$ cat src/rtl/serial_adder_ctrl.sv
// Bit-serial adder: captures two operands on start, feeds one full-adder cell
// LSB first with a carry flop, and publishes {cout,sum} at completion.
module serial_adder_ctrl #(
  parameter int WIDTH = 8
) (
  input  logic             clk,
  input  logic             rst_n,
  input  logic             start,
  input  logic [WIDTH-1:0] a,
  input  logic [WIDTH-1:0] b,
  input  logic             cin,
  output logic             busy,
  output logic             done,
  output logic [WIDTH-1:0] sum,
  output logic             cout
);

  localparam int CW = $clog2(WIDTH) + 1;

  typedef enum logic [1:0] {IDLE, RUN, DONE} state_t;

  state_t           state, state_nxt;
  logic [WIDTH-1:0] a_sr, b_sr, shadow;
  logic [CW-1:0]    cnt;
  logic             carry;
  logic             fa_sum, fa_carry;
  logic             last;
  logic             accept;

  // Full-adder cell on the current LSBs and the fed-back carry
  assign fa_sum   = a_sr[0] ^ b_sr[0] ^ carry;
  assign fa_carry = (a_sr[0] & b_sr[0]) | (a_sr[0] & carry) | (b_sr[0] & carry);

  // Terminal count only matters while RUN is active
  assign last   = (cnt == CW'(WIDTH - 1));
  assign accept = (state == IDLE) && start;

  // State register
  always_ff @(posedge clk or negedge rst_n) begin
    if (!rst_n) state <= IDLE;
    else        state <= state_nxt;
  end

  // Next-state: DONE always returns to IDLE, so requests there are dropped
  always_comb begin
    state_nxt = state;
    case (state)
      IDLE:    if (start) state_nxt = RUN;
      RUN:     if (last)  state_nxt = DONE;
      DONE:    state_nxt = IDLE;
      default: state_nxt = IDLE;
    endcase
  end

  // Status outputs decoded from state
  always_comb begin
    busy = 1'b0;
    done = 1'b0;
    case (state)
      RUN:     busy = 1'b1;
      DONE:    begin busy = 1'b1; done = 1'b1; end
      default: ;
    endcase
  end

  // Datapath: operand capture, bit-serial shifting, and result publication
  always_ff @(posedge clk or negedge rst_n) begin
    if (!rst_n) begin
      a_sr   <= '0;
      b_sr   <= '0;
      shadow <= '0;
      cnt    <= '0;
      carry  <= 1'b0;
      sum    <= '0;
      cout   <= 1'b0;
    end else if (accept) begin
      a_sr   <= a;
      b_sr   <= b;
      shadow <= '0;
      cnt    <= '0;
      carry  <= cin;
    end else if (state == RUN) begin
      a_sr   <= a_sr >> 1;
      b_sr   <= b_sr >> 1;
      shadow <= {fa_sum, shadow[WIDTH-1:1]};
      carry  <= fa_carry;
      cnt    <= cnt + CW'(1);
      // The final bit goes straight into sum so no partial word is ever visible
      if (last) begin
        sum  <= {fa_sum, shadow[WIDTH-1:1]};
        cout <= fa_carry;
      end
    end
  end

endmodule
$ cat config.mk
export PLATFORM = asap7
export DESIGN_NAME = serial_adder_ctrl
export DESIGN_NICKNAME = d
export VERILOG_FILES = /design/src/rtl/serial_adder_ctrl.sv
export SDC_FILE = /design/constraint.sdc
export NUM_CORES = 1
export LEC_CHECK = 0
export BUFFER_PORTS_ARGS = -buffer_cell BUFx2_ASAP7_75t_R
export CORE_MARGIN = 1.5
export CORE_UTILIZATION = 50
export CORNER = TC
export DETAILED_ROUTE_END_ITERATION = 10
export GPL_TIMING_DRIVEN = 0
export HOLD_SLACK_MARGIN = 2.0
export PLACE_DENSITY = 0.73
export SYNTH_ARGS = -nofsm -noshare
export SYNTH_HDL_FRONTEND = slang
export SYNTH_SLANG_ARGS = --single-unit
$ cat constraint.sdc
# times in ps, capacitances in fF
create_clock -name clk -period 404 [get_ports clk]
set_input_delay 60.6 -clock clk [delete_from_list [all_inputs] [get_ports clk]]
set_output_delay 60.6 -clock clk [all_outputs]
set_load 2 [all_outputs]
==> qor.txt, run 1 <==
Status = finished clean
Reg2reg setup slack = 176 ps
Layout Cells excl Fill = 309
Switch share = 0.3800
GRT M3 Usage = 0.1096
CTS tree = done
Max transition margin = 0.4694
Chip width = 10.48 um
GRT M2 Usage = 0.1324
Crit path kind = register to primary output
Syn avg cell area = 0.1565 um^2
Fin worst setup slack = 80.82 ps
Post-synth cell types = 27
Logic gate share of total power = 0.476
CTS Buffer Depth = 2
Data required time of the critical path = 343 ps
Setup violations, final = 0
WL final = 496 um
Critical Path AT = 263 ps
Routability cong. = 0.5342
Number of global-route vias before repair = 1787
Pre-antenna DRT Iters = 3
CTS Buf Count = 5
Drt drc = 0
Cells after synthesis = 179
Routed wl M4 = 42 um
Pwr/cell area = 16820 nW/um^2
Placed Cells incl. Taps = 301
Top post-synthesis cells by count = 39 x DFFASRHQNx1, 31 x INVx1, 16 x AO21x1
Crit path time final = 323.2 ps
Net switching power = 218.8 uW
Core Rows = 27
P_int = 357.0 uW
Hold Worst Slack = 23.21 ps
Io pins = 31
Busiest grt layer = M2
Hold EP = a_sr[7]
Worst r2r path cells = 4
Post-synth top area cell = DFFASRHQNx1
Final ANT Viol Nets = 0
Fillers = 325
Hold Crit Class = input port to register
All-Layer GR Usage = 0.05822
Initial drt markers = 43
Slew Limit Fails = 0
M2 wire length = 190 um
Starting Density = 0.5156
Hold path start = a[7]
Synth-to-Final Area Change = 22.23%
Period utilization = 0.8000
Clk sinks = 39
Critical Path Fanout Max = 10
Top FF cell, synth = DFFASRHQNx1
Avg WL per Cell = 1.605 um
Detailed placement HPWL = 347.2 um
FF+latch count, synth = 39
Highest Clock Rate = 3094 MHz
Final setup TNS = 0 ps
Pin count of the biggest net entering global routing = 40
CTS Hold Bufs = 0
Clock root cell = BUFx2
Top post-synthesis cells by area = DFFASRHQNx1 53%, AOI22x1 6.8%, AO21x1 5.0%
Seq pwr share = 0.404
Clk_skew = 4.762 ps
M3 routed WL = 234 um
Grt ovf = 0
Hold path cells = 2
Crit. End Element = primary output
RSZ-0062 raised after global routing = false
Post-cts sizing count = 0
Synth Warn # = 1
Maxcap violations = 0
Dpl ws = 147.6 ps
Nets = 275
Number of setup buffers added after CTS = 0
Vias = 1881
Clock transition at path regs = 37 ps
Critical path startpoint category = register
Final hold viol count = 0
Placeable core area = 54.33 um^2
Fraction of layout cells with a size suffix above 1 = 0.2824
Via-per-instance ratio = 6.087
Sequential share of the synthesized area = 0.5279
Utilization after layout = 0.6302
Worst skew pair latency = 54 ps
Origin of the critical flop-to-flop path = carry
R2r endpoint = sum[7]
Clock share of power = 0.120
Async set-reset flop share out of synthesis = 1.000
Post-synth top area share = 0.5279
Leak pwr = 0.02200 uW
VDD IR max = 0.003321 V
Actual slew at the worst max-slew pin = 169.8 ps
Cell Area, Synth = 28.01 um^2
Die Y = 10.48 um
Most frequent cell after synthesis = DFFASRHQNx1
M4 global-route usage = 0.01972
H-tree lvl count = 2
Ant. Diodes = 0
DIE AREA = 109.9 um^2
First-pass GRT wire length = 821 um
PortBufs = 30
==> power groups by stage <==
stage	Combinational, uW	Sequential [uW]	Clock, uW
6_report	274	233	68.8
3_3_place_gp	272	236	0
3_5_place_dp	275	237	0
4_1_cts	275	233	69.8
5_1_grt	289	236	73.1
2_1_floorplan	231	232	0
==> worst max-delay path by stage <==
stage                     startpoint    to  slack, ps  cells after the start
final                       state[1]  done         81                      5
after global routing        state[1]  done         70                      5
after CTS                   state[1]  done         81                      5
after detailed placement    state[1]  done        148                      5
after global placement      state[1]  done        148                      5
after floorplan             state[1]  done        176                      4
==> sequential cells by signal (all words and copies together) (netlist names) <==
register / flops
a_sr: 8
carry: 1
cout: 1
state: 2
shadow: 7
sum: 8
cnt: 4
b_sr: 8
==> cell families after synthesis <==
family / share of synthesized area
AND/OR/NAND/NOR: 0.1213
AO/OA/AOI/OAI: 0.2379
adder cells (fa/ha/maj): 0.007288
XOR/XNOR: 0.005726
other: 0.001562
buffers and inverters: 0.09839
flip-flops: 0.5279
==> through the flow <==
| stage | total power [uW] | cell area (um^2) |
|---|---|---|
| 3_3_place_gp | 508.0 | 33.43 |
| 2_1_floorplan | 463.4 | 29.67 |
| 3_5_place_dp | 511.6 | 33.43 |
| 4_1_cts | 578.1 | 34.23 |
| 6_report | 575.8 | 34.23 |
| 5_1_grt | 598.1 | 34.23 |
==> worst max-delay path: stages (launching register included) <==
cell and delay (ps):
DFFASRHQNx1 63, BUFx4f 27, BUFx3 32, BUFx3 39, NOR2x1 18, BUFx2 24
==> cells in the final DEF, fill, tap and decap left out, types with 2 or more instances in the layout <==
cell         instances
AND2x2               2
AND3x1              14
AO21x1              16
AO22x1               3
AO32x1               2
AOI22x1             13
BUFx2               37
BUFx3                6
BUFx4f               2
BUFx6f               3
BUFx8                2
DFFASRHQNx1         39
INVx1               31
NAND2x1              9
NOR2x1               4
OA21x2              13
OAI21x1              2
OAI22x1              7
OR3x1                2
TIEHIx1             39
==> layer usage <==
layer | up-vias | part of all wire
M7 | - | 0
M6 | 0 | 0
M2 | 1039 | 0.38
M1 | 706 | -
M5 | 0 | 0.058
M4 | 34 | 0.085
M3 | 102 | 0.47
==> area by class of cell <==
cell class                 instances  area (um^2)  share of cell area
buffer                            13        1.341             0.03918
clock buffer                       7       0.7144             0.02087
clock inverter                     1      0.08748            0.002555
inverter                          32        1.414             0.04131
multi-input combinational         94        10.42              0.3045
sequential                        39        14.78              0.4319
tap                               54        1.575             0.04600
tie                               39        1.706             0.04983
timing repair buffer              30        2.187             0.06388
No activity file was read; power rests on OpenSTA's default activity.
==> run 2, diff against run 1 <==
==> constraint.sdc (replaced) <==
# times in ps, capacitances in fF
create_clock -name clk -period 300 [get_ports clk]
set_input_delay 45 -clock clk [delete_from_list [all_inputs] [get_ports clk]]
set_output_delay 45 -clock clk [all_outputs]
set_load 2 [all_outputs]
==> run 2 against run 1 <==
Sequential power grew 34%. Combinational power increased by 35%. Total power increased by 35%. Die area unchanged. Sequential share of layout area hardly changed. Register-to-register slack got worse by 100 ps. Critical path depth is 1 lower. Worst hold slack got worse by 16 ps. Via count shrank 1.5%. First-iteration DRC count fell by 9.3%. Global-route usage is essentially flat. Critical path type unchanged. Largest power group unchanged. Highest routed layer unchanged.
==> qor.txt, run 2 (synthesis gave the netlist of run 1 again) <==
Detailed placement HPWL = 347.2 um (unchanged)
Critical Path AT = 248 ps (-14 ps)
Core Rows = 27 (unchanged)
Vias = 1852 (-1.5%)
Synth-to-Final Area Change = 22.18% (about the same)
Actual slew at the worst max-slew pin = 169.0 ps (-0.7406 ps)
Seq pwr share = 0.404 (about the same)
Clk sinks = 39 (unchanged)
Pwr Total = 776.5 uW (+35%)
Crit path time final = 293.1 ps
Worst skew pair latency = 54 ps (about the same)
Data required time of the critical path = 255 ps (-88 ps)
Slew Limit Fails = 0 (unchanged)
Number of global-route vias before repair = 1792 (+0.28%)
Top Registers = a_sr (8), b_sr (8), sum (8)
M3 routed WL = 231 um (-1.3%)
Switch share = 0.3801 (about the same)
Hold Crit Class = input port to register
Avg WL per Cell = 1.607 um (+0.12%)
Clock root cell = BUFx2
Net switching power = 295.1 uW (+35%)
Crit-path slowest cell = DFFASRHQNx1
H-tree lvl count = 2 (unchanged)
CTS Buffer Depth = 2 (unchanged)
VDD IR max = 0.004466 V (+34%)
CTS tree = done
Layout Cells excl Fill = 308 (-0.32%)
Fraction of layout cells with a size suffix above 1 = 0.2795 (-0.002825)
Placeable core area = 54.33 um^2 (unchanged)
Fin worst setup slack = 6.889 ps (-73.93 ps)
Fillers = 327 (+0.62%)
Initial drt markers = 39 (-9.3%)
All-Layer GR Usage = 0.05809 (-0.0001284)
DIE AREA = 109.9 um^2 (unchanged)
Fin area = 34.22 um^2 (about the same)
Dpl ws = 59.16 ps (-88.40 ps)
M2 wire length = 190 um (unchanged)
Starting Density = 0.5156 (unchanged)
Max Used Layer = M5
Io pins = 31 (unchanged)
PortBufs = 30 (unchanged)
Critical Path Fanout Max = 10 (unchanged)
Final hold viol count = 0 (unchanged)
Highest Clock Rate = 3412 MHz
Die Y = 10.48 um (unchanged)
Leak pwr = 0.02205 uW (+0.24%)
Nets = 274 (-0.36%)
Period utilization = 0.9770
P_int = 481.3 uW (+35%)
RSZ-0062 raised after global routing = true
Crit path kind = register to primary output
Dpl cell area = 33.43 um^2 (unchanged)
Final ANT Viol Nets = 0 (unchanged)
Pin count of the biggest net entering global routing = 40 (unchanged)
First-pass GRT wire length = 820 um (-0.12%)
Placed Cells incl. Taps = 301 (unchanged)
Largest stage delay on the critical path = 72 ps (+8 ps)
Routability cong. = 0.5342 (unchanged)
Status = finished clean
Pwr/cell area = 22690 nW/um^2 (+35%)
Crit. End Element = primary output
Clock share of power = 0.120 (about the same)
Pre-antenna DRT Iters = 3 (unchanged)
Chip width = 10.48 um (unchanged)
Drt drc = 0 (unchanged)
Critical path startpoint category = register
Routed wl M4 = 44 um (+4.8%)
Most frequent cells in the layout = 39 x DFFASRHQNx1, 39 x TIEHIx1, 36 x BUFx2
CP Cell Sequence = BUFx3 > BUFx4f > XOR2x2 > BUFx2
CTS Buf Count = 5 (unchanged)
Max transition margin = 0.4717 (+0.002314)
Logic gate share of total power = 0.476 (about the same)
Via-per-instance ratio = 6.013 (-1.2%)
Clock transition at path regs = 38 ps (about the same)
Setup violations, final = 0 (unchanged)
Clk_skew = 4.756 ps (-0.005830 ps)
Maxcap violations = 0 (unchanged)
Ant. Diodes = 0 (unchanged)
Grt ovf = 0 (unchanged)
WL final = 495 um (-0.20%)
## run 2: cell types whose count changed in the layout (fill, tap and decap cells not counted), sizes merged
cell	delta
BUF	-1
## run 2: final cells by class
cell class	count	area (um^2)	area share
buffer	12	1.327	0.03877
clock buffer	7	0.7144	0.02088
clock inverter	1	0.08748	0.002556
inverter	32	1.414	0.04133
multi-input combinational	94	10.42	0.3046
sequential	39	14.78	0.4320
tap	54	1.575	0.04602
tie	39	1.706	0.04985
timing repair buffer	30	2.187	0.06391
## run 2: what timing repair did
item / 4_1_cts / 5_1_grt
gates resized for setup: 2 / 1
hold buffers: 0 / 0
pin swaps: 0 / 0
setup endpoints to repair: 1 / 2
setup buffers: 0 / 0
## run 2: path summary, 6_finish.rpt
check                               from       to  slack [ps]  cells past startpoint
worst min-delay path                a[7]  a_sr[7]           7                      2
worst min register to register   b_sr[2]  b_sr[2]          56                      1
min in group asynchronous          rst_n  a_sr[5]          15                      1
worst max register to register     carry   sum[7]          71                      4
max in group asynchronous          rst_n   cnt[0]         248                      1
worst max-delay path            state[0]     busy           7                      4
## run 2: worst max-delay path: cells and delay by family, from the launching register on
family | cells | cell delay (ps)
xor+xnor | 1 | 36
buf+inv | 3 | 85
flops | 1 | 72
## run 2: layer usage
metal,GRT usage,up-vias
M2,0.1310,1014
M4,0.01972,31
M5,0.02417,0
M1,-,704
M6,0,0
M7,0,-
M3,0.1102,103
## run 2: through the flow
step	TNS (ps)	utilization	hold slack (ps)
after global routing	-3.543	0.6299	3.850
after global placement	0	0.6154	56.15
after floorplan	0	-	23.84
after CTS	0	0.6312	5.942
final	0	0.6299	6.871
after detailed placement	0	0.6154	56.88
## run 2: power by group through the flow
| stage | clock network (uW) | logic, uW | registers (uW) |
|---|---|---|---|
| floorplan | 0 | 311 | 313 |
| global placement | 0 | 366 | 318 |
| detailed placement | 0 | 370 | 319 |
| CTS | 94.0 | 372 | 314 |
| global route | 98.5 | 390 | 318 |
| finish | 93.2 | 370 | 313 |
==> run 3, diff against run 2 <==
--- a/config.mk
+++ b/config.mk
@@ -12,7 +12,7 @@
 export DETAILED_ROUTE_END_ITERATION = 10
 export GPL_TIMING_DRIVEN = 0
 export HOLD_SLACK_MARGIN = 2.0
-export PLACE_DENSITY = 0.73
+export PLACE_DENSITY = 0.8
 export SYNTH_ARGS = -nofsm -noshare
 export SYNTH_HDL_FRONTEND = slang
 export SYNTH_SLANG_ARGS = --single-unit
==> run 3 against run 2 <==
Non-clock buffer count unchanged. Cell area unchanged. Critical path depth unchanged. Combinational power about the same. Sequential power about the same. First-iteration DRC count up 7.7%.
==> qor.txt, run 3 (synthesis gave the netlist of run 1 again) <==
Most frequent cells in the layout = 39 x DFFASRHQNx1, 39 x TIEHIx1, 36 x BUFx2
VDD IR max = 0.004713 V (+5.5%)
Max transition margin = 0.4721 (about the same)
CTS Hold Bufs = 0 (unchanged)
Fin area = 34.22 um^2 (unchanged)
Clk_skew = 5.787 ps (+1.031 ps)
CTS tree = done
Critical Path AT = 243 ps (-5 ps)
Worst r2r path cells = 6 (+2)
Clk sinks = 39 (unchanged)
Pre-antenna DRT Iters = 4 (+1)
Nets = 274 (unchanged)
Crit path kind = register to primary output
Vias = 1882 (+1.6%)
Core Rows = 27 (unchanged)
PortBufs = 30 (unchanged)
Crit path time final = 288.4 ps (-4.691 ps)
Actual slew at the worst max-slew pin = 168.9 ps (-0.1066 ps)
First-pass GRT wire length = 830 um (+1.2%)
Drt drc = 0 (unchanged)
Number of global-route vias before repair = 1814 (+1.2%)
Final hold viol count = 0 (unchanged)
Starting Density = 0.5156 (unchanged)
Worst skew pair latency = 55 ps (about the same)
Clock transition at path regs = 40 ps (+2 ps)
Synth-to-Final Area Change = 22.18% (unchanged)
Crit. End Element = primary output
Origin of the critical flop-to-flop path = state[0]
Setup violations, final = 0 (unchanged)
Via-per-instance ratio = 6.110 (+1.6%)
Placeable core area = 54.33 um^2 (unchanged)
Avg WL per Cell = 1.552 um (-3.4%)
Highest Clock Rate = 3467 MHz (+1.6%)
RSZ-0062 raised after global routing = false
Ant. Diodes = 0 (unchanged)
Hold EP = a_sr[7]
Chip width = 10.48 um (unchanged)
Critical path startpoint category = register
R2r endpoint = a_sr[1]
Final ANT Viol Nets = 0 (unchanged)
Leak pwr = 0.02213 uW (+0.36%)
Fraction of layout cells with a size suffix above 1 = 0.2795 (unchanged)
Period utilization = 0.9614 (-0.01564)
WL final = 478 um (-3.4%)
Detailed placement HPWL = 350.2 um (+0.86%)
Maxcap violations = 0 (unchanged)
Routability cong. = 0.5347 (about the same)
H-tree lvl count = 2 (unchanged)
CTS Buffer Depth = 2 (unchanged)
Slew Limit Fails = 0 (unchanged)
Hold Crit Class = input port to register
Grt ovf = 0 (unchanged)
Dpl cell area = 33.43 um^2 (unchanged)
Top Registers = a_sr (8), b_sr (8), sum (8)
Hold path start = a[7]
Initial drt markers = 42 (+7.7%)
Clock root cell = BUFx2
All-Layer GR Usage = 0.05720 (-0.0008914)
DIE AREA = 109.9 um^2 (unchanged)
Data required time of the critical path = 255 ps (about the same)
Pwr/cell area = 22590 nW/um^2 (-0.44%)
Reg2reg setup slack = 66 ps (-5 ps)
CTS Buf Count = 5 (unchanged)
Status = finished clean
Die Y = 10.48 um (unchanged)
Pin count of the biggest net entering global routing = 40 (unchanged)
Io pins = 31 (unchanged)
Final setup TNS = 0 ps (unchanged)
Hold path cells = 2 (unchanged)
Critical Path Fanout Max = 10 (unchanged)
run 3: cell types whose count changed in the layout (fill, tap and decap cells not counted), sizes merged:
cell	previous run	this run
BUF	49	48
INV	33	34
run 3: report_power, final:
group / switching, uW / total, uW / internal (uW)
Clock: 54.1 / 88.6 / 34.5
Sequential: 56.1 / 314 / 258
Combinational: 186 / 371 / 184
Total: 297 / 773 / 477
run 3: worst max-delay path by stage:
stage / slack [ps] / depth (start not counted) / start / to
floorplan: 88 / 4 / state[1] / done
global route: 4 / 4 / state[0] / busy
finish: 12 / 4 / state[0] / busy
CTS: 3 / 4 / state[0] / busy
global placement: 60 / 5 / state[1] / done
detailed placement: 60 / 5 / state[1] / done
run 3: critical path, stage by stage, from the launching register on:
cell and delay [ps]:
DFFASRHQNx1 74, BUFx6f 29, BUFx4f 27, XOR2x2 36
BUFx2 21
run 3: per-layer routing:
metal | GRT usage | routed length, um
M5 | 0.03285 | 40
M4 | 0.01387 | 37
M2 | 0.1261 | 177
M7 | 0 | 0
M6 | 0 | 0
M3 | 0.1085 | 222
run 3: cell type report:
cell class | count | area, um^2
timing repair buffer | 31 | 2.274
inverter | 32 | 1.414
tap | 54 | 1.575
multi-input combinational | 94 | 10.42
clock buffer | 6 | 0.5686
buffer | 11 | 1.298
tie | 39 | 1.706
sequential | 39 | 14.78
fill | 315 | 20.11
clock inverter | 2 | 0.1750
run 3: repair_timing:
action                     CTS  global route
setup buffers                0             1
resized for setup            2             1
setup endpoints to repair    1             2
run 3: metrics by stage:
stage	utilization	setup WS, ps	hold WS (ps)	total power (uW)	std cells
floorplan	-	87.74	23.84	624.1	217
global placement	0.6154	60.04	55.83	682.9	301
detailed placement	0.6154	59.52	56.26	688.5	301
CTS	0.6302	2.623	5.399	774.9	309
global route	0.6299	3.670	2.874	803.7	308
finish	0.6299	11.58	7.164	773.1	308
